File: config.mk
export PLATFORM = ihp-sg13g2
export DESIGN_NAME = pll_cfg_ctrl
export DESIGN_NICKNAME = d
export VERILOG_FILES = /design/src/rtl/pll_cfg_ctrl.sv
export SDC_FILE = /design/constraint.sdc
export NUM_CORES = 1
export LEC_CHECK = 0
export ABC_AREA = 1
export ABC_CLOCK_PERIOD_IN_PS = 1900
export BUFFER_PORTS_ARGS = -buffer_cell sg13g2_buf_2
export CAP_MARGIN = 20
export CORE_MARGIN = 24
export CORE_UTILIZATION = 50
export DETAILED_ROUTE_END_ITERATION = 7
export GPL_TIMING_DRIVEN = 1
export PLACE_DENSITY = 0.77
export SLEW_MARGIN = 10
export SYNTH_ARGS = -nofsm -noshare
export SYNTH_HDL_FRONTEND = slang
export SYNTH_SLANG_ARGS = --single-unit
export TNS_END_PERCENT = 100
File: constraint.sdc
create_clock -name clk -period 1.9 [get_ports clk]
set_clock_uncertainty 0.15 [all_clocks]
set_input_delay 0.38 -clock clk [delete_from_list [all_inputs] [get_ports clk]]
set_output_delay 0.38 -clock clk [all_outputs]
set_load 0.005 [all_outputs]
File: src/rtl/pll_cfg_ctrl.sv
// PLL configuration controller: bypasses and powers down the PLL, loads the
// M/N/P divider codes over three four-phase handshakes, powers the PLL back up,
// waits for lock and then releases bypass. All outputs come from flops.
module pll_cfg_ctrl #(
  parameter int unsigned PD_CYCLES    = 16,
  parameter int unsigned ACK_TIMEOUT  = 255,
  parameter int unsigned LOCK_TIMEOUT = 65535,
  parameter int unsigned SYNC_STAGES  = 2
) (
  input  logic        clk,
  input  logic        rst,
  input  logic        cfg_valid,
  output logic        cfg_ready,
  input  logic [16:0] cfg_mdec,
  input  logic [9:0]  cfg_ndec,
  input  logic [6:0]  cfg_pdec,
  output logic [16:0] mdec,
  output logic [9:0]  ndec,
  output logic [6:0]  pdec,
  output logic        mreq,
  output logic        nreq,
  output logic        preq,
  input  logic        mack,
  input  logic        nack,
  input  logic        pack,
  input  logic        lock,
  output logic        pd,
  output logic        bypass,
  output logic        busy,
  output logic        locked,
  output logic [1:0]  err
);

  localparam int unsigned MaxTo  = (LOCK_TIMEOUT > ACK_TIMEOUT) ? LOCK_TIMEOUT : ACK_TIMEOUT;
  localparam int unsigned MaxCnt = (MaxTo > PD_CYCLES) ? MaxTo : PD_CYCLES;
  localparam int unsigned CntW   = $clog2(MaxCnt + 1);

  localparam logic [1:0] ErrNone = 2'd0;
  localparam logic [1:0] ErrAck  = 2'd1;
  localparam logic [1:0] ErrLock = 2'd2;

  typedef enum logic [3:0] {
    StIdle, StByp, StPd, StLmReq, StLmRel, StLnReq, StLnRel,
    StLpReq, StLpRel, StPu, StWl, StRun, StErr
  } state_e;

  state_e            state_q, state_d;
  logic [CntW-1:0]   cnt_q, cnt_d;
  logic [31:0]       elapsed;
  logic              accept;

  logic [SYNC_STAGES-1:0][3:0] sync_q;
  logic mack_s, nack_s, pack_s, lock_s;

  logic [16:0] mdec_q, mdec_d;
  logic [9:0]  ndec_q, ndec_d;
  logic [6:0]  pdec_q, pdec_d;
  logic        pd_q, pd_d, bypass_q, bypass_d;
  logic        mreq_q, mreq_d, nreq_q, nreq_d, preq_q, preq_d;
  logic        busy_q, busy_d, locked_q, locked_d, ready_q, ready_d;
  logic [1:0]  err_q, err_d;

  // Synchronize the PLL's asynchronous ack and lock pins
  always_ff @(posedge clk) begin
    if (rst) begin
      sync_q <= '0;
    end else begin
      sync_q <= {sync_q[SYNC_STAGES-2:0], {lock, pack, nack, mack}};
    end
  end

  assign {lock_s, pack_s, nack_s, mack_s} = sync_q[SYNC_STAGES-1];

  assign accept  = cfg_valid && ready_q;
  // Cycles spent in the current state, counting the present one
  assign elapsed = 32'(cnt_q) + 32'd1;

  // State, counter and registered outputs
  always_ff @(posedge clk) begin
    if (rst) begin
      state_q  <= StIdle;
      cnt_q    <= '0;
      mdec_q   <= '0;
      ndec_q   <= '0;
      pdec_q   <= '0;
      pd_q     <= 1'b1;
      bypass_q <= 1'b1;
      mreq_q   <= 1'b0;
      nreq_q   <= 1'b0;
      preq_q   <= 1'b0;
      busy_q   <= 1'b0;
      locked_q <= 1'b0;
      ready_q  <= 1'b1;
      err_q    <= ErrNone;
    end else begin
      state_q  <= state_d;
      cnt_q    <= cnt_d;
      mdec_q   <= mdec_d;
      ndec_q   <= ndec_d;
      pdec_q   <= pdec_d;
      pd_q     <= pd_d;
      bypass_q <= bypass_d;
      mreq_q   <= mreq_d;
      nreq_q   <= nreq_d;
      preq_q   <= preq_d;
      busy_q   <= busy_d;
      locked_q <= locked_d;
      ready_q  <= ready_d;
      err_q    <= err_d;
    end
  end

  // Next-state sequencing; an arriving ack wins over a same-cycle timeout
  always_comb begin
    state_d = state_q;
    unique case (state_q)
      StIdle:  if (accept) state_d = StByp;
      StByp:   state_d = StPd;
      StPd:    if (elapsed >= PD_CYCLES) state_d = StLmReq;
      StLmReq: begin
        if (mack_s) state_d = StLmRel;
        else if (elapsed >= ACK_TIMEOUT) state_d = StErr;
      end
      StLmRel: begin
        if (!mack_s) state_d = StLnReq;
        else if (elapsed >= ACK_TIMEOUT) state_d = StErr;
      end
      StLnReq: begin
        if (nack_s) state_d = StLnRel;
        else if (elapsed >= ACK_TIMEOUT) state_d = StErr;
      end
      StLnRel: begin
        if (!nack_s) state_d = StLpReq;
        else if (elapsed >= ACK_TIMEOUT) state_d = StErr;
      end
      StLpReq: begin
        if (pack_s) state_d = StLpRel;
        else if (elapsed >= ACK_TIMEOUT) state_d = StErr;
      end
      StLpRel: begin
        if (!pack_s) state_d = StPu;
        else if (elapsed >= ACK_TIMEOUT) state_d = StErr;
      end
      StPu:    state_d = StWl;
      StWl: begin
        if (lock_s) state_d = StRun;
        else if (elapsed >= LOCK_TIMEOUT) state_d = StErr;
      end
      StRun: begin
        if (accept) state_d = StByp;
        else if (!lock_s) state_d = StWl;
      end
      StErr:   if (!mack_s && !nack_s && !pack_s) state_d = StIdle;
      default: state_d = StIdle;
    endcase
  end

  // Output next values decoded from the state being entered
  always_comb begin
    pd_d     = 1'b1;
    bypass_d = 1'b1;
    mreq_d   = 1'b0;
    nreq_d   = 1'b0;
    preq_d   = 1'b0;
    busy_d   = 1'b1;
    locked_d = 1'b0;
    ready_d  = 1'b0;
    unique case (state_d)
      StIdle: begin
        busy_d  = 1'b0;
        ready_d = 1'b1;
      end
      StByp:   pd_d = pd_q;
      StLmReq: mreq_d = 1'b1;
      StLnReq: nreq_d = 1'b1;
      StLpReq: preq_d = 1'b1;
      StPu, StWl: pd_d = 1'b0;
      StRun: begin
        pd_d     = 1'b0;
        bypass_d = 1'b0;
        busy_d   = 1'b0;
        locked_d = 1'b1;
        ready_d  = 1'b1;
      end
      StErr:   busy_d = 1'b0;
      default: ;
    endcase

    // Counter restarts on every state change and saturates otherwise
    if (state_d != state_q) begin
      cnt_d = '0;
    end else if (cnt_q == '1) begin
      cnt_d = cnt_q;
    end else begin
      cnt_d = cnt_q + 1'b1;
    end

    mdec_d = mdec_q;
    ndec_d = ndec_q;
    pdec_d = pdec_q;
    err_d  = err_q;
    if (accept) begin
      mdec_d = cfg_mdec;
      ndec_d = cfg_ndec;
      pdec_d = cfg_pdec;
      err_d  = ErrNone;
    end else if (state_d == StErr && state_q != StErr) begin
      err_d = (state_q == StWl) ? ErrLock : ErrAck;
    end
  end

  assign mdec      = mdec_q;
  assign ndec      = ndec_q;
  assign pdec      = pdec_q;
  assign pd        = pd_q;
  assign bypass    = bypass_q;
  assign mreq      = mreq_q;
  assign nreq      = nreq_q;
  assign preq      = preq_q;
  assign busy      = busy_q;
  assign locked    = locked_q;
  assign cfg_ready = ready_q;
  assign err       = err_q;

endmodule
File: ihp-sg13g2_excerpts/config.mk
# Some lines of ihp-sg13g2/config.mk
# The design's config.mk overrides what is set with ?=.
export DONT_USE_CELLS += \
sg13g2_lgcp_1 \
sg13g2_sighold \
sg13g2_slgcp_1 \
sg13g2_dfrbp_2
export IO_PLACER_V ?= Metal2
export IO_PLACER_H ?= Metal3
export CORE_MARGIN ?= 17.5
export PLACE_DENSITY ?= 0.65
export MIN_ROUTING_LAYER    ?= Metal2
export MAX_ROUTING_LAYER    ?= Metal5
File: ihp-sg13g2_excerpts/tech.lef
# Some lines of ihp-sg13g2/lef/sg13g2_tech.lef
LAYER Metal2
  TYPE ROUTING ;
  DIRECTION VERTICAL ;
  PITCH 0.48 ;
  WIDTH 0.20 ;
END Metal2
LAYER Metal3
  TYPE ROUTING ;
  DIRECTION HORIZONTAL ;
  PITCH 0.42 ;
  WIDTH 0.20 ;
END Metal3
LAYER Metal4
  TYPE ROUTING ;
  DIRECTION VERTICAL ;
  PITCH 0.48 ;
  WIDTH 0.20 ;
END Metal4
LAYER Metal5
  TYPE ROUTING ;
  DIRECTION HORIZONTAL ;
  PITCH 0.42 ;
  WIDTH 0.20 ;
END Metal5
# Some lines of ihp-sg13g2/lef/sg13g2_stdcell.lef
SITE CoreSite
  CLASS CORE ;
  SIZE 0.48 BY 3.78 ;
END CoreSite
File: ihp-sg13g2_excerpts/setRC.tcl
# Some lines of ihp-sg13g2/setRC.tcl
# kohm/um and pF/um, for estimates until the routed wires are extracted.
set_layer_rc -layer Metal2 -resistance 2.53519E-03 -capacitance 1.69121E-04
set_layer_rc -layer Metal3 -resistance 1.54329E-03 -capacitance 1.82832E-04
set_layer_rc -layer Metal4 -resistance 6.31424E-04 -capacitance 1.66454E-04
set_layer_rc -layer Metal5 -resistance 6.84051E-04 -capacitance 8.57431E-05
set_wire_rc -signal -resistance 2.07259E-03 -capacitance 1.73072E-04
set_wire_rc -clock -resistance 2.48603E-03 -capacitance 1.44812E-04
File: ihp-sg13g2_excerpts/cells.lib
/* Parts of the Liberty data used for synthesis and timing (excerpt, values as in the source). It
   holds, for a selection of cell families, the type with the most instances after synthesis (run
   1). Some cells of the worst setup path after layout (run 1) are included. Delay tables are given
   for some arcs of that path, cut to the rows and columns near its slews and loads. Further tables
   are examples, with their first few index points only. Other cells, attributes and tables are
   omitted. */
/* ihp-sg13g2/lib/sg13g2_stdcell_typ_1p20V_25C.lib */
library (sg13g2_stdcell_typ_1p20V_25C) {
  delay_model : table_lookup;
  capacitive_load_unit (1,pf);
  leakage_power_unit : "1pW";
  time_unit : "1ns";
  voltage_unit : "1V";
  nom_temperature : 25;
  nom_voltage : 1.2;
  operating_conditions (sg13g2_stdcell_typ_1p20V_25C) {
    process : 1;
    temperature : 25;
    voltage : 1.2;
  }
  lu_table_template (TIMING_DELAY_7x7ds1) {
    variable_1 : input_net_transition;
    variable_2 : total_output_net_capacitance;
  }
  power_lut_template (passive_POWER_7x1ds1) {
    variable_1 : input_transition_time;
  }
  cell (sg13g2_a21oi_1) {
    area : 9.072;
    cell_leakage_power : 114.477;
    pin (Y) {
      direction : "output";
      function : "!((A1*A2)+B1)";
    }
    pin (A1) {
      direction : "input";
      capacitance : 0.00301392;
    }
    pin (A2) {
      direction : "input";
      capacitance : 0.00304949;
    }
    pin (B1) {
      direction : "input";
      capacitance : 0.00287829;
    }
  }
  cell (sg13g2_a21oi_2) {
    area : 14.5152;
    pin (Y) {
      direction : "output";
      function : "!((A1*A2)+B1)";
      timing () {
        related_pin : "A1";
        timing_sense : negative_unate;
        timing_type : combinational;
        cell_fall (TIMING_DELAY_7x7ds1) {
          index_1 ("0.0966, 0.174");
          index_2 ("0.001, 0.0468");
          values ( \
            "0.0637239, 0.17566", \
            "0.0806653, 0.212489" \
          );
        }
      }
    }
    pin (A1) {
      direction : "input";
      capacitance : 0.00581304;
    }
    pin (A2) {
      direction : "input";
      capacitance : 0.00608028;
    }
    pin (B1) {
      direction : "input";
      capacitance : 0.00564011;
    }
  }
  cell (sg13g2_buf_2) {
    area : 9.072;
    pin (X) {
      direction : "output";
      function : "A";
      timing () {
        related_pin : "A";
        timing_sense : positive_unate;
        timing_type : combinational;
        cell_fall (TIMING_DELAY_7x7ds1) {
          index_1 ("0.0186, 0.0966, 0.174, 0.3294");
          index_2 ("0.001, 0.0468, 0.078");
          values ( \
            "0.0610477, 0.122568, 0.157706", \
            "0.0973287, 0.160149, 0.195372", \
            "0.121182, 0.185907, 0.221283", \
            "0.154834, 0.224317, 0.259635" \
          );
        }
      }
    }
    pin (A) {
      direction : "input";
      capacitance : 0.00261926;
    }
  }
  cell (sg13g2_dfrbpq_1) {
    area : 48.9888;
    cell_leakage_power : 510.516;
    pin (Q) {
      direction : "output";
      function : "IQ";
    }
    pin (CLK) {
      direction : "input";
      capacitance : 0.00276968;
      internal_power () {
        rise_power (passive_POWER_7x1ds1) {
          index_1 ("0.0186, 0.0966, 0.174");
          values ( \
            "0.0110468, 0.0106605, 0.0106869" \
          );
        }
      }
    }
    pin (D) {
      direction : "input";
      capacitance : 0.00141962;
    }
    pin (RESET_B) {
      direction : "input";
      capacitance : 0.00508666;
    }
    ff (IQ,IQN) {
      clear : "RESET_B'";
      clocked_on : "CLK";
      next_state : "D";
    }
  }
  cell (sg13g2_inv_1) {
    area : 5.4432;
    cell_leakage_power : 63.0032;
    pin (Y) {
      direction : "output";
      function : "!(A)";
    }
    pin (A) {
      direction : "input";
      capacitance : 0.00286745;
    }
  }
  cell (sg13g2_nand2_2) {
    area : 10.8864;
    pin (Y) {
      direction : "output";
      function : "!(A*B)";
      timing () {
        related_pin : "B";
        timing_sense : negative_unate;
        timing_type : combinational;
        cell_rise (TIMING_DELAY_7x7ds1) {
          index_1 ("0.0186, 0.0966");
          index_2 ("0.001, 0.0468, 0.078");
          values ( \
            "0.0246127, 0.0903247, 0.133784", \
            "0.0487727, 0.133504, 0.17829" \
          );
        }
      }
    }
    pin (A) {
      direction : "input";
      capacitance : 0.00559162;
    }
    pin (B) {
      direction : "input";
      capacitance : 0.00571313;
    }
  }
  cell (sg13g2_nor3_2) {
    area : 16.3296;
    pin (Y) {
      direction : "output";
      function : "!(A+B+C)";
      timing () {
        related_pin : "B";
        timing_sense : negative_unate;
        timing_type : combinational;
        cell_rise (TIMING_DELAY_7x7ds1) {
          index_1 ("0.0186, 0.0966, 0.174");
          index_2 ("0.001, 0.0468");
          values ( \
            "0.0646975, 0.269395", \
            "0.0892436, 0.298488", \
            "0.103805, 0.324675" \
          );
        }
      }
    }
    pin (A) {
      direction : "input";
      capacitance : 0.00575969;
    }
    pin (B) {
      direction : "input";
      capacitance : 0.0057518;
    }
    pin (C) {
      direction : "input";
      capacitance : 0.00557185;
    }
  }
  cell (sg13g2_o21ai_1) {
    area : 9.072;
    cell_leakage_power : 126.64;
    pin (Y) {
      direction : "output";
      function : "!((A1+A2)*B1)";
    }
    pin (A1) {
      direction : "input";
      capacitance : 0.00337155;
    }
    pin (A2) {
      direction : "input";
      capacitance : 0.0033406;
    }
    pin (B1) {
      direction : "input";
      capacitance : 0.00320963;
    }
  }
}
Word-level counts from Yosys, hierarchy flattened
Cells that the tools add are included.
- input port bits: 41
- register bits: 72
- $add $sub $neg: 2
- multiplexer cells: 24
- reduce and logical (&&, ||, !) cells: 14
- order comparisons: 3
- eq/ne operators: 23
- operators with widths (operator ; count):
    4-bit 2-to-1 mux ; 14
    4-bit one-hot mux with 13 select lines ; 1
    4-bit == test, second input constant ; 9
    4-bit by 3-bit == test with 1-bit output, second input constant ; 6
    16-bit by 1-bit adder with 17-bit output, second input constant ; 1
    17-bit by 16-bit greater-or-equal comparator with 1-bit output, second input constant ; 1
    17-bit by 5-bit greater-or-equal comparator with 1-bit output, second input constant ; 1
    17-bit by 8-bit greater-or-equal comparator with 1-bit output, second input constant ; 1
    16-bit by 1-bit adder with 16-bit output, second input constant ; 1
    16-bit == test, second input constant ; 1
    4-bit by 2-bit == test with 1-bit output, second input constant ; 3
    4-bit by 1-bit == test with 1-bit output, second input constant ; 2
    4-bit zero test ; 2
    1-bit 2-to-1 mux ; 7
    2-bit OR reduction ; 3
    3-bit OR reduction ; 2
    1-bit logical AND ; 4
    4-bit != test ; 1
    4-bit != test, second input constant ; 1
    1-bit zero test ; 3
    2-bit 2-to-1 mux ; 1
    1-bit one-hot mux with 2 select lines ; 1

Logic depth before layout (Yosys ltp)
Gate-level depths: netlist (run 1).
- word-level depth: 8
- depth in mapped cells: 19

Worst setup path before layout (run 1)
OpenSTA, ideal clock, no wires.
- path type: reg2reg
- from: reg cnt_q[1]
- to: reg cnt_q[10]
- path slack: -0.142 ns
- stages on the path, launching flop included: 19
- setup time: 0.125 ns
- arrival time: 1.767 ns
- path buffers: 1
- required time: 1.625 ns
- path through: dfrbpq_1 > nand2_2 > nor2_2 > nand4_1 > nor3_2 > nand3_1 > nor2_2 > nand2b_2 > nand2_2 > nand2_2 > nand2_2 > a21oi_2 > nor2_2 > nor2b_2 > inv_2 > nand2_2 > nand2_2 > buf_8 > nor3_2
- word-level cells in the longest chain between the ends: 7
- elaborated cells on any way between the ends: 19
- classes of those cells: 2 x add/sub; 3 x order compare; 2 x eq/ne; 11 x mux; 1 x reduce/logical
- RTL lines (element ; line ; source):
    start, declared ; 48 ; logic [CntW-1:0] cnt_q, cnt_d;
    start signal, assigned ; 97 ; cnt_q <= cnt_d;
    16-bit by 1-bit adder with 17-bit output ; 76 ; assign elapsed = 32'(cnt_q) + 32'd1;
    17-bit by 16-bit greater-or-equal comparator with 1-bit output / 17-bit by 8-bit greater-or-equal comparator with 1-bit output (equally long branches) ; - ;
    4-bit 2-to-1 mux, on equally long branches ; - ;
    4-bit 2-to-1 mux, or another cell as far along ; 146 ; if (lock_s) state_d = StRun;
    4-bit one-hot mux with 13 select lines ; 116 ; unique case (state_q)
    4-bit != test ; 190 ; if (state_d != state_q) begin
    2-bit OR reduction (no source line) ; - ;
Several ways; a longest one is shown, not always the timed one.
A chain may end at the register's enable or synchronous reset.

Worst setup path in the final report (run 1)
- from: reg cnt_q[6]
- to: reg cnt_q[6]
The elaborated chain is that of the path after synthesis.

Cells and area after synthesis (run 1), for the excerpt's cell types
- instances and area (cell type ; count ; area (sq um)):
    inv_1 ; 73 ; 397.4
    dfrbpq_1 ; 72 ; 3527.2
    a21oi_1 ; 42 ; 381.0
    o21ai_1 ; 39 ; 353.8
    nor3_2 ; 14 ; 228.6
    nand2_2 ; 8 ; 87.1
    a21oi_2 ; 4 ; 58.1
    buf_2 ; 2 ; 18.1
    types not in the excerpt (22) ; 188 ; 1669.2
    all cells ; 442 ; 6720.5

Cell delays on the worst setup path of the routed design (run 1)
With extracted wires. A load is pins plus wire; the timer also models wire resistance, so a delay can differ from the table's value at that load.
- path type: reg2reg
- clock arrival at the launching flip-flop: 0.3296 ns
- arc by arc (cell type ; pins ; edges ; input wire delay (ns) ; input transition (ns) ; fanout ; load (pF) ; cell delay (ns) ; output arrival (ns)):
    dfrbpq_2 ; CLK -> Q ; rise -> rise ; 0.0000 ; 0.0328 ; 2 ; 0.0123 ; 0.1919 ; 0.5215
    nand2_2 ; B -> Y ; rise -> fall ; 0.0002 ; 0.0387 ; 1 ; 0.0105 ; 0.0609 ; 0.5826
    inv_2 ; A -> Y ; fall -> rise ; 0.0002 ; 0.0478 ; 3 ; 0.0150 ; 0.0471 ; 0.6299
    nand4_1 ; D -> Y ; rise -> fall ; 0.0002 ; 0.0414 ; 1 ; 0.0044 ; 0.1178 ; 0.7479
    buf_2 ; A -> X ; fall -> fall ; 0.0000 ; 0.0882 ; 3 ; 0.0144 ; 0.1117 ; 0.8597
    nor3_2 ; B -> Y ; fall -> rise ; 0.0002 ; 0.0359 ; 3 ; 0.0102 ; 0.1116 ; 0.9715
    nand3_1 ; B -> Y ; rise -> fall ; 0.0001 ; 0.1043 ; 3 ; 0.0104 ; 0.1421 ; 1.1137
    buf_2 ; A -> X ; fall -> fall ; 0.0001 ; 0.1121 ; 1 ; 0.0084 ; 0.1123 ; 1.2260
    nor2_2 ; B -> Y ; fall -> rise ; 0.0001 ; 0.0289 ; 3 ; 0.0227 ; 0.1013 ; 1.3274
    a21oi_2 ; A1 -> Y ; rise -> fall ; 0.0003 ; 0.1093 ; 2 ; 0.0099 ; 0.0888 ; 1.4166
    nand2_2 ; B -> Y ; fall -> rise ; 0.0001 ; 0.0610 ; 2 ; 0.0202 ; 0.0693 ; 1.4860
    nand2_2 ; A -> Y ; rise -> fall ; 0.0005 ; 0.0588 ; 2 ; 0.0115 ; 0.0639 ; 1.5504
    a21oi_2 ; A2 -> Y ; fall -> rise ; 0.0001 ; 0.0530 ; 2 ; 0.0172 ; 0.1118 ; 1.6622
    nand2_2 ; B -> Y ; rise -> fall ; 0.0002 ; 0.0961 ; 2 ; 0.0123 ; 0.0850 ; 1.7474
    xnor2_1 ; B -> Y ; fall -> fall ; 0.0001 ; 0.0675 ; 1 ; 0.0079 ; 0.1206 ; 1.8682
    nor2_2 ; A -> Y ; fall -> rise ; 0.0001 ; 0.0703 ; 1 ; 0.0072 ; 0.0748 ; 1.9431
    nand2_2 ; B -> Y ; rise -> fall ; 0.0000 ; 0.0582 ; 4 ; 0.0348 ; 0.1236 ; 2.0667
    buf_8 ; A -> X ; fall -> fall ; 0.0007 ; 0.1149 ; 8 ; 0.0644 ; 0.1284 ; 2.1958
    nor3_2 ; B -> Y ; fall -> rise ; 0.0008 ; 0.0410 ; 1 ; 0.0032 ; 0.0818 ; 2.2784
- arrival time: 2.2784 ns
- required time: 1.9560 ns
- path slack: -0.3224 ns

==> results of run 1 <==
synthesized netlist by cell type, drive strengths merged:
master / count / area (um2)
inv: 76 / 419.1
dfrbpq: 72 / 3527
a21oi: 46 / 439.1
nand2: 46 / 362.9
nor2: 42 / 319.3
o21ai: 39 / 353.8
nor3: 37 / 437.3
nand3: 20 / 181.4
buf: 17 / 159.7
nor2b: 12 / 116.1
nand2b: 7 / 68.95
nand4: 7 / 76.20
xnor2: 6 / 87.09
a221oi: 3 / 43.55
and2: 3 / 27.22
nor4: 3 / 32.66
xor2: 2 / 29.03
a22oi: 1 / 10.85
nand3b: 1 / 12.70
or2: 1 / 9.072
tiehi: 1 / 7.258
sequential cells by signal, indices dropped and copies added (netlist names), 2 cells and up:
| signal | flops |
|---|---|
| cnt_q | 16 |
| err | 2 |
| mdec | 17 |
| ndec | 10 |
| pdec | 7 |
| state_q | 4 |
| sync_q | 4 |
area by class of cell:
class / count / area, um2
fillers: 602 / 3489
flip-flops and latches: 72 / 3536
multi-input cells: 276 / 2809
tie cells: 72 / 522.5
clock buffers: 24 / 442.7
clock inverters: 8 / 43.55
repair buffers: 218 / 1851
inverters: 76 / 424.6
repair_timing:
action                     in CTS  in global routing
setup buffers                  34                 11
setup endpoints to repair      29                 30
pin swaps                      33                 26
resized for setup              28                 35
layer usage:
layer   part of all wire [%]  wire length, um
Metal2                    55             8565
Metal3                    39             5999
Metal4                   6.3              982
Metal5                 0.032                5
how the worst min path moves through the flow:
stage | startpoint | end | slack, ns | cells past startpoint
6_report | lock | sync_q[3] | 0.05 | 2
5_1_grt | lock | sync_q[3] | 0.02 | 2
4_1_cts | lock | sync_q[3] | 0.03 | 2
3_5_place_dp | sync_q[1] | nack_s | 0.10 | 1
3_3_place_gp | sync_q[0] | mack_s | 0.1 | 1
2_1_floorplan | sync_q[3] | lock_s | 0.1 | 1
power groups by stage:
stage	registers [mW]	logic, mW	clock network (mW)
final	2.24	0.512	1.12
after global routing	2.25	0.564	1.22
after CTS	2.24	0.482	1.15
after detailed placement	2.26	0.441	0
after global placement	2.26	0.428	0
after floorplan	2.25	0.246	0
stage by stage:
step / cells / total power, mW / util, % / cell area [um2] / setup WS [ns]
6_report: 746 / 3.871 / 73.40 / 9629 / -0.3224
5_1_grt: 746 / 4.029 / 73.40 / 9629 / -0.4825
4_1_cts: 742 / 3.870 / 72.05 / 9451 / -0.2361
3_5_place_dp: 677 / 2.702 / 65.41 / 8580 / -0.2993
3_3_place_gp: 677 / 2.685 / 65.41 / 8580 / -0.2541
2_1_floorplan: 513 / 2.497 / - / 7245 / -0.1307
kinds of logic (layout without fill, tap and decap cells):
| kind of cell | Yosys count | after routing | share of synthesized area (%) |
|---|---|---|---|
| flip-flops | 72 | 72 | 52.48 |
| XOR/XNOR | 8 | 8 | 1.728 |
| buffers and inverters | 93 | 326 | 8.612 |
| AO/OA/AOI/OAI | 89 | 89 | 12.61 |
| AND/OR/NAND/NOR | 179 | 179 | 24.46 |
| other | 1 | 72 | 0.1080 |
==> impl_metrics.csv, run 1 <==
group,metric,value,unit
global_routing,grt_pass1_wl,23.59,mm
logic_synthesis,synth-seq-area-share,52.48,%
routing,drt_iter0_markers,272,
worst_setup_path,arrival,2.28,ns
power,p_seq_share,57.9,%
worst_setup_path,cp_top_family,"simple AND/OR/NAND/NOR gates",
cells_and_area,drive_gt1_share,27.75,%
global_routing,grtUsagemetal3,11.03,%
cells_and_area,mostFrequentLayoutCell,"buf_1",
flow_run,drv_cap,0,
power,p_clk_share,28.9,%
power,irDropWorstVdd,11.36,mV
worst_setup_path,slowest_stage,"dfrbpq_2",
floorplan,io_pins,85,
sta,slew_violations,0,
power,combPwrFrac,13.2,%
global_routing,metal4_usage,0.1020,%
worst_setup_path,critPathCapture,"cnt_q[6]",
global_routing,grt_usage,7.711,%
cts,cts.sinks,72,
logic_synthesis,netlist_area,0.006721,mm2
floorplan,row_count,30,
worst_setup_path,cp-start-kind,"flop",
global_routing,grt_pass1_vias,3814,
logic_synthesis,syn_inst,442,
worst_setup_path,critPathMaxStageDelay,0.19,ns
worst_setup_path,cpMostUsedCell,"nand2_2",
worst_setup_path,r2r_start,"cnt_q[6]",
floorplan,die_w,163.9,um
sta,drv_fanout,1,
cts,cts_tree,"built",
logic_synthesis,synth.avg_cell_area,15.20,um2
global_routing,antenna_found_initial,0,
worst_setup_path,crit_type,"flop to flop",
status,outcome,"finished with violations",
sta,slew_headroom,90.96,%
worst_setup_path,reg2reg_slack,-0.32,ns
cells_and_area,final_cell_mix,"118 x buf_1, 100 x buf_2, 78 x inv_1",
global_routing,grt-ovfl-total,0,
status,violations,"fanout limit, setup timing",
cts,clk_pin_slew_worst_paths,0.03,ns
sta,tightest_slew,0.2266,ns
worst_setup_path,worstRegToRegCells,18,
sta,timing.final.ws_setup,-0.3224,ns
worst_setup_path,crit_cells,18,
cts,cts_root_buf,"buf_4",
worst_setup_path,startpoint,"cnt_q[6]",
floorplan,tap-cell-count,0,
floorplan,initial_core_util,51.23,%
cells_and_area,area.growth.synth_to_final,43.28,%
place,hpwlAfterDp,11.57,mm
power,p_switching,0.7630,mW
worst_setup_path,cp_max_fo,8,
floorplan,die_h,163.9,um
worst_setup_path,cp.buffers_inverters,4,
cells_and_area,antennaDiodeCount,0,
min_path,holdCritPathClass,"input pin to flop",
sta,rsz0062_at_grt,"true",
sta,tns,-7.339,ns
routing,routed_wl,15.55,mm
global_routing,grt_start_max_net_pins,17,
cells_and_area,nets,774,
sta,post-route-period-util,117.0,%
routing,first_pass_iters,5,
cts,clockBufferDepth,2,
cts,clk_latency,0.33,ns
logic_synthesis,ys_types,30,
routing,vias_per_cell,5.291,
power,intPower,3.108,mW
power,leakagePower,280.1,nW
cts,cts_made_buffers,17,
worst_setup_path,required,1.96,ns
logic_synthesis,yosys_warnings,1,
routing,avgRoutedWirePerCell,20.85,um
sta,max_freq,450.0,MHz
worst_setup_path,rr_endpoint,"cnt_q[6]",
sta,finalSetupViolCount,28,
routing,drc,0,
floorplan,dieArea,0.02687,mm2
worst_setup_path,end_kind,"flop",
logic_synthesis,synth-seq-cells,72,
global_routing,top_usage_layer,"Metal2",
sta,hold_viol,0,
power,pwr_density_cell,402.0,mW/mm2
sta,fin_crit,2.222,ns
place,gp_congestion,0.5364,
cts,htree_levels,4,
routing,ant_nets,0,
worst_setup_path,path_cells,"nand2_2, inv_2, nand4_1, buf_2, nor3_2, nand3_1, buf_2, nor2_2, a21oi_2, nand2_2, nand2_2, a21oi_2, nand2_2, xnor2_1, nor2_2, nand2_2, buf_8, nor3_2",
cts,holdBufCountCts,0,
sta,fin_hold_ws,0.04638,ns
global_routing,use_metal2,20.87,%
place,io_buffers,84,
power,switching_share,19.71,%
routing,vias,3947,
floorplan,core-area,0.01312,mm2
No activity file was read; power rests on OpenSTA's default activity.
==> run 2: changes to the inputs <==
--- a/config.mk
+++ b/config.mk
@@ -5,7 +5,6 @@
 export SDC_FILE = /design/constraint.sdc
 export NUM_CORES = 1
 export LEC_CHECK = 0
-export ABC_AREA = 1
 export ABC_CLOCK_PERIOD_IN_PS = 1900
 export BUFFER_PORTS_ARGS = -buffer_cell sg13g2_buf_2
 export CAP_MARGIN = 20
==> impl_metrics.csv, run 2 <==
group,metric,value,unit
global_routing,grt_pass1_wl,21.95,mm
min_path,holdCritPathClass,"input pin to flop",
worst_setup_path,worstRegToRegCells,7,
sta,rsz0062_at_grt,"false",
worst_setup_path,r2r_start,"cnt_q[12]",
logic_synthesis,synth-seq-cells,72,
global_routing,grt-ovfl-total,0,
flow_run,drv_cap,0,
power,p_seq_share,58.0,%
power,pwr_density_cell,469.2,mW/mm2
routing,routed_wl,13.72,mm
power,switching_share,20.68,%
worst_setup_path,cp_max_fo,7,
global_routing,antenna_found_initial,0,
worst_setup_path,crit_type,"flop to flop",
floorplan,core-area,0.01263,mm2
logic_synthesis,syn_inst,407,
logic_synthesis,synth_top_area_cell,"dfrbpq_1",
cts,holdBufCountCts,0,
sta,hold_viol,0,
logic_synthesis,dominantRegCellSynth,"dfrbpq_1",
sta,slew_violations,0,
cells_and_area,design_area,0.008466,mm2
cts,htree_levels,4,
cells_and_area,antennaDiodeCount,0,
worst_setup_path,path_cells,"nor4_2, and2_1, a22oi_1, a221oi_1, a21oi_2, a221oi_1, nor2b_1",
cells_and_area,nets,637,
cts,cts_tree,"built",
cells_and_area,area.growth.synth_to_final,27.21,%
sta,max_freq,569.7,MHz
power,p_switching,0.8215,mW
logic_synthesis,ys_top_cells_by_area,"dfrbpq_1 53%, nand2_1 8.7%, a21oi_1 7.0%",
logic_synthesis,ys_types,36,
worst_setup_path,reg2reg_slack,0.14,ns
global_routing,grt_start_max_net_pins,17,
floorplan,die_h,163.4,um
min_path,min_from,"lock",
sta,drv_fanout,1,
power,irDropWorstVdd,7.839,mV
cells_and_area,mostFrequentLayoutCell,"buf_2",
logic_synthesis,synth.avg_cell_area,16.35,um2
worst_setup_path,arrival,1.82,ns
place,place_ws,0.1145,ns
worst_setup_path,cp-start-kind,"flop",
min_path,worstHoldPathCells,2,
logic_synthesis,synth-seq-area-share,53.00,%
routing,first_pass_iters,4,
worst_setup_path,slowest_stage,"a221oi_1",
cells_and_area,largest_reg_flops,17,
routing,avgRoutedWirePerCell,22.80,um
power,total_power,3.972,mW
floorplan,initial_core_util,52.70,%
min_path,hold_end,"sync_q[3]",
cts,cts_root_buf,"buf_4",
status,violations,"fanout limit",
sta,tightest_slew,0.3146,ns
routing,vias_per_cell,5.507,
cells_and_area,final_cell_mix,"87 x buf_2, 79 x nand2_1, 72 x tiehi",
logic_synthesis,synth_top_area_share,53.00,%
global_routing,grt_usage,7.362,%
power,p_clk_share,26.7,%
cells_and_area,final_core_util,67.04,%
cells_and_area,layoutNonFillerInstCount,602,
worst_setup_path,critPathMaxStageDelay,0.33,ns
cts,clockBufferDepth,2,
floorplan,die_w,163.4,um
floorplan,io_pins,85,
sta,fin_crit,1.755,ns
worst_setup_path,end_kind,"flop",
worst_setup_path,cpMostUsedCell,"a221oi_1",
cts,cts.sinks,72,
place,io_buffers,84,
cts,clk_latency,0.33,ns
worst_setup_path,required,1.96,ns
power,leakagePower,306.4,nW
cells_and_area,drive_gt1_share,19.27,%
floorplan,row_count,29,
routing,vias,3315,
sta,slew_headroom,87.45,%
global_routing,grt_pass1_vias,3373,
floorplan,tap-cell-count,0,
logic_synthesis,yosysMostFrequentCell,"nand2_1",
routing,ant_nets,0,
logic_synthesis,yosys_warnings,1,
power,combPwrFrac,15.2,%
cts,clk_pin_slew_worst_paths,0.03,ns
status,outcome,"finished with violations",
place,dpl_cell_area,0.008009,mm2
place,dp_cells,576,
place,hpwlAfterDp,11.03,mm
routing,drc,0,
routing,drt_iter0_markers,280,
logic_synthesis,netlist_area,0.006655,mm2
floorplan,dieArea,0.02669,mm2
sta,timing.final.ws_setup,0.1448,ns
worst_setup_path,rr_endpoint,"busy",
sta,post-route-period-util,92.38,%
logic_synthesis,synth_common_cells,"80 x nand2_1, 72 x dfrbpq_1, 51 x a21oi_1",
power,intPower,3.151,mW
sta,finalSetupViolCount,0,
place,gp_congestion,0.6064,
sta,fin_hold_ws,0.04548,ns
sta,tns,0,ns
cts,cts_made_buffers,17,
[run 2: cell types whose count changed in the layout (fill, tap and decap cells not counted), moves of 19 or more]
cell / change
buf_1: -85
inv_1: -60
nand2_1: +54
o21ai_1: -26
nor3_2: -25
nand2_2: -19
[run 2: how the worst max path moves through the flow]
stage | from | endpoint | slack, ns
after CTS | state_q[2] | cnt_q[6] | 0.08
final | cnt_q[12] | busy | 0.14
after floorplan | cfg_valid | busy | 0.27
after global routing | state_q[3] | cnt_q[6] | 0.008
after global placement | state_q[2] | cnt_q[7] | 0.15
after detailed placement | state_q[2] | cnt_q[6] | 0.11
[run 2: critical path: cells and delay by family (launching register included)]
kind	cells	cell delay, ns
AOI/OAI and AO/OA	4	0.77
DFF	1	0.23
and+or+nand+nor	3	0.49
[run 2: final cells by class]
class / instances / area (um2)
Fill cell: 628 / 4162
Sequential cell: 72 / 3529
Multi-Input combinational cell: 301 / 2858
Timing Repair Buffer: 122 / 1067
Tie cell: 72 / 522.5
Clock buffer: 17 / 391.9
Inverter: 10 / 54.43
Clock inverter: 8 / 43.55
[run 2: what timing repair did]
action                     CTS  global route
setup endpoints to repair    0            10
gates resized for setup      0             5
setup buffers                0             1
[run 2: cell families after synthesis]
kind of cell,share of synthesized area (%)
simple gates,27.67
compound gates,11.88
flops,53.00
buf+inv,4.008
xor+xnor,1.963
mux,1.363
other cells,0.1091
[run 2: metal layers]
layer / wire, um / GRT usage, % / vias to the layer above
Metal1: - / - / 1764
Metal4: 669 / 0.06824 / 3
Metal2: 6652 / 18.37 / 1438
Metal5: 13 / 0 / -
Metal3: 6388 / 11.72 / 110
[run 2: power groups by stage]
stage | clock, mW | combinational [mW] | sequential, mW
floorplan | 0 | 0.397 | 2.30
global placement | 0 | 0.584 | 2.32
detailed placement | 0 | 0.596 | 2.32
CTS | 1.10 | 0.601 | 2.30
global route | 1.17 | 0.677 | 2.32
finish | 1.06 | 0.605 | 2.31
==> run 3: changes to the inputs <==
--- a/config.mk
+++ b/config.mk
@@ -6,13 +6,13 @@
 export NUM_CORES = 1
 export LEC_CHECK = 0
 export ABC_CLOCK_PERIOD_IN_PS = 1900
-export BUFFER_PORTS_ARGS = -buffer_cell sg13g2_buf_2
 export CAP_MARGIN = 20
 export CORE_MARGIN = 24
-export CORE_UTILIZATION = 50
+export CORE_UTILIZATION = 40
 export DETAILED_ROUTE_END_ITERATION = 7
+export DONT_BUFFER_PORTS = 1
 export GPL_TIMING_DRIVEN = 1
-export PLACE_DENSITY = 0.77
+export PLACE_DENSITY = 0.57
 export SLEW_MARGIN = 10
 export SYNTH_ARGS = -nofsm -noshare
 export SYNTH_HDL_FRONTEND = slang
==> impl_metrics.csv, run 3 (synthesis results as in run 2) <==
group,metric,value,unit
cts,cts_tree,"built",
cells_and_area,area.growth.synth_to_final,26.69,%
sta,fin_crit,1.784,ns
global_routing,grt_pass1_wl,21.14,mm
worst_setup_path,arrival,1.85,ns
cells_and_area,antennaDiodeCount,0,
floorplan,io_pins,85,
sta,rsz0062_at_grt,"true",
routing,wl_metal4,219,um
global_routing,antenna_found_initial,0,
min_path,holdCritPathClass,"input pin to flop",
flow_run,drv_cap,0,
cts,clk_pin_slew_worst_paths,0.03,ns
global_routing,grt_usage,6.050,%
place,io_buffers,0,
status,violations,"fanout limit",
power,leakagePower,520.9,nW
place,dp_cells,487,
routing,metal3WireLength,6.808,mm
cells_and_area,mostFrequentLayoutCell,"nand2_1",
cts,clockBufferDepth,2,
cells_and_area,largest_reg_flops,17,
floorplan,initial_core_util,41.47,%
power,irDropWorstVdd,5.016,mV
global_routing,grt-ovfl-total,0,
global_routing,grt_pass1_vias,3156,
sta,tightest_slew,0.2242,ns
cts,htree_levels,4,
power,pwr_density_cell,468.8,mW/mm2
routing,vias_per_cell,5.688,
cts,cts_made_buffers,17,
cts,cts.sinks,72,
cells_and_area,final_cell_mix,"80 x nand2_1, 72 x dfrbpq_1, 72 x tiehi",
cells_and_area,layoutNonFillerInstCount,565,
floorplan,die_w,177.0,um
sta,drv_fanout,1,
worst_setup_path,crit_type,"flop to flop",
routing,drt_iter0_markers,113,
floorplan,dieArea,0.03133,mm2
routing,drc,0,
routing,ant_nets,0,
floorplan,core-area,0.01605,mm2
floorplan,tap-cell-count,0,
status,outcome,"finished with violations",
cells_and_area,drive_gt1_share,5.841,%
floorplan,row_count,33,
routing,wl_metal2,7.373,mm
worst_setup_path,end_kind,"flop",
sta,slew_violations,0,
sta,slew_headroom,91.06,%
worst_setup_path,required,1.96,ns
global_routing,grt_start_max_net_pins,47,
sta,fin_hold_ws,0.01713,ns
place,hpwlAfterDp,10.28,mm
cts,cts_root_buf,"buf_4",
worst_setup_path,cp_max_fo,7,
cells_and_area,nets,600,
routing,vias,3214,
routing,first_pass_iters,4,
sta,max_freq,560.6,MHz
place,gp_congestion,0.5627,
floorplan,die_h,177.0,um
sta,hold_viol,0,
sta,post-route-period-util,93.89,%
sta,finalSetupViolCount,0,
cts,clk_latency,0.33,ns
worst_setup_path,cp-start-kind,"flop",
routing,routed_wl,14.42,mm
routing,avgRoutedWirePerCell,25.53,um
-- run 3: cell count changes in the layout (fill, tap and decap cells not counted), sizes merged --
cell,previous run,this run
dlygate4sd3,0,42
buf,139,60
-- run 3: layout make-up --
| class | count | area [um2] |
|---|---|---|
| Fill cell | 898 | 7615 |
| Sequential cell | 72 | 3527 |
| Multi-Input combinational cell | 301 | 2869 |
| Timing Repair Buffer | 85 | 1023 |
| Tie cell | 72 | 522.5 |
| Clock buffer | 17 | 391.9 |
| Inverter | 10 | 54.43 |
| Clock inverter | 8 | 43.55 |
-- run 3: critical path, stage by stage, from the launching register on --
cell      delay (ns)
dfrbpq_1        0.23
nand4_1         0.20
buf_1           0.13
or2_1           0.14
a22oi_1         0.15
a221oi_1        0.12
buf_2           0.14
and4_1          0.10
a221oi_1        0.17
nor2b_1         0.14
-- run 3: per-stage QoR --
step | setup WS [ns] | total power, mW | setup TNS, ns | area [um2] | util (%)
2_1_floorplan | 0.2702 | 2.698 | 0 | 7171 | -
4_1_cts | 0.04897 | 3.970 | 0 | 8239 | 51.35
6_report | 0.1161 | 3.953 | 0 | 8432 | 52.54
3_3_place_gp | 0.1419 | 2.813 | 0 | 7216 | 44.97
5_1_grt | -0.009366 | 4.121 | -0.009366 | 8432 | 52.54
3_5_place_dp | 0.05901 | 2.819 | 0 | 7216 | 44.97
-- run 3: layer usage --
metal,GRT usage [%],part of all wire (%),vias up
Metal1,-,-,1688
Metal2,14.79,51,1478
Metal3,9.891,47,46
Metal4,0.05781,1.5,2
Metal5,0,0.14,-
-- run 3: worst paths after layout --
path                                   to  slack [ns]      start  depth (start not counted)
worst max-delay path                 busy        0.12   cnt_q[4]                          9
worst min-delay path            cfg_ready        0.02        rst                          2
worst max register to register       busy        0.12   cnt_q[4]                          9
worst min register to register     pack_s        0.11  sync_q[2]                          1
-- run 3: power breakdown --
group | switching (mW) | internal [mW]
Combinational | 0.295 | 0.244
Sequential | 0.0967 | 2.24
Clock | 0.433 | 0.647
Total | 0.825 | 3.13
-- run 3: timing repair --
item / CTS / global route
setup buffers: 0 / 2
hold buffers: 36 / 6
resized for setup: 0 / 2
endpoints found under the hold margin: 46 / 6
setup endpoints to repair: 0 / 8
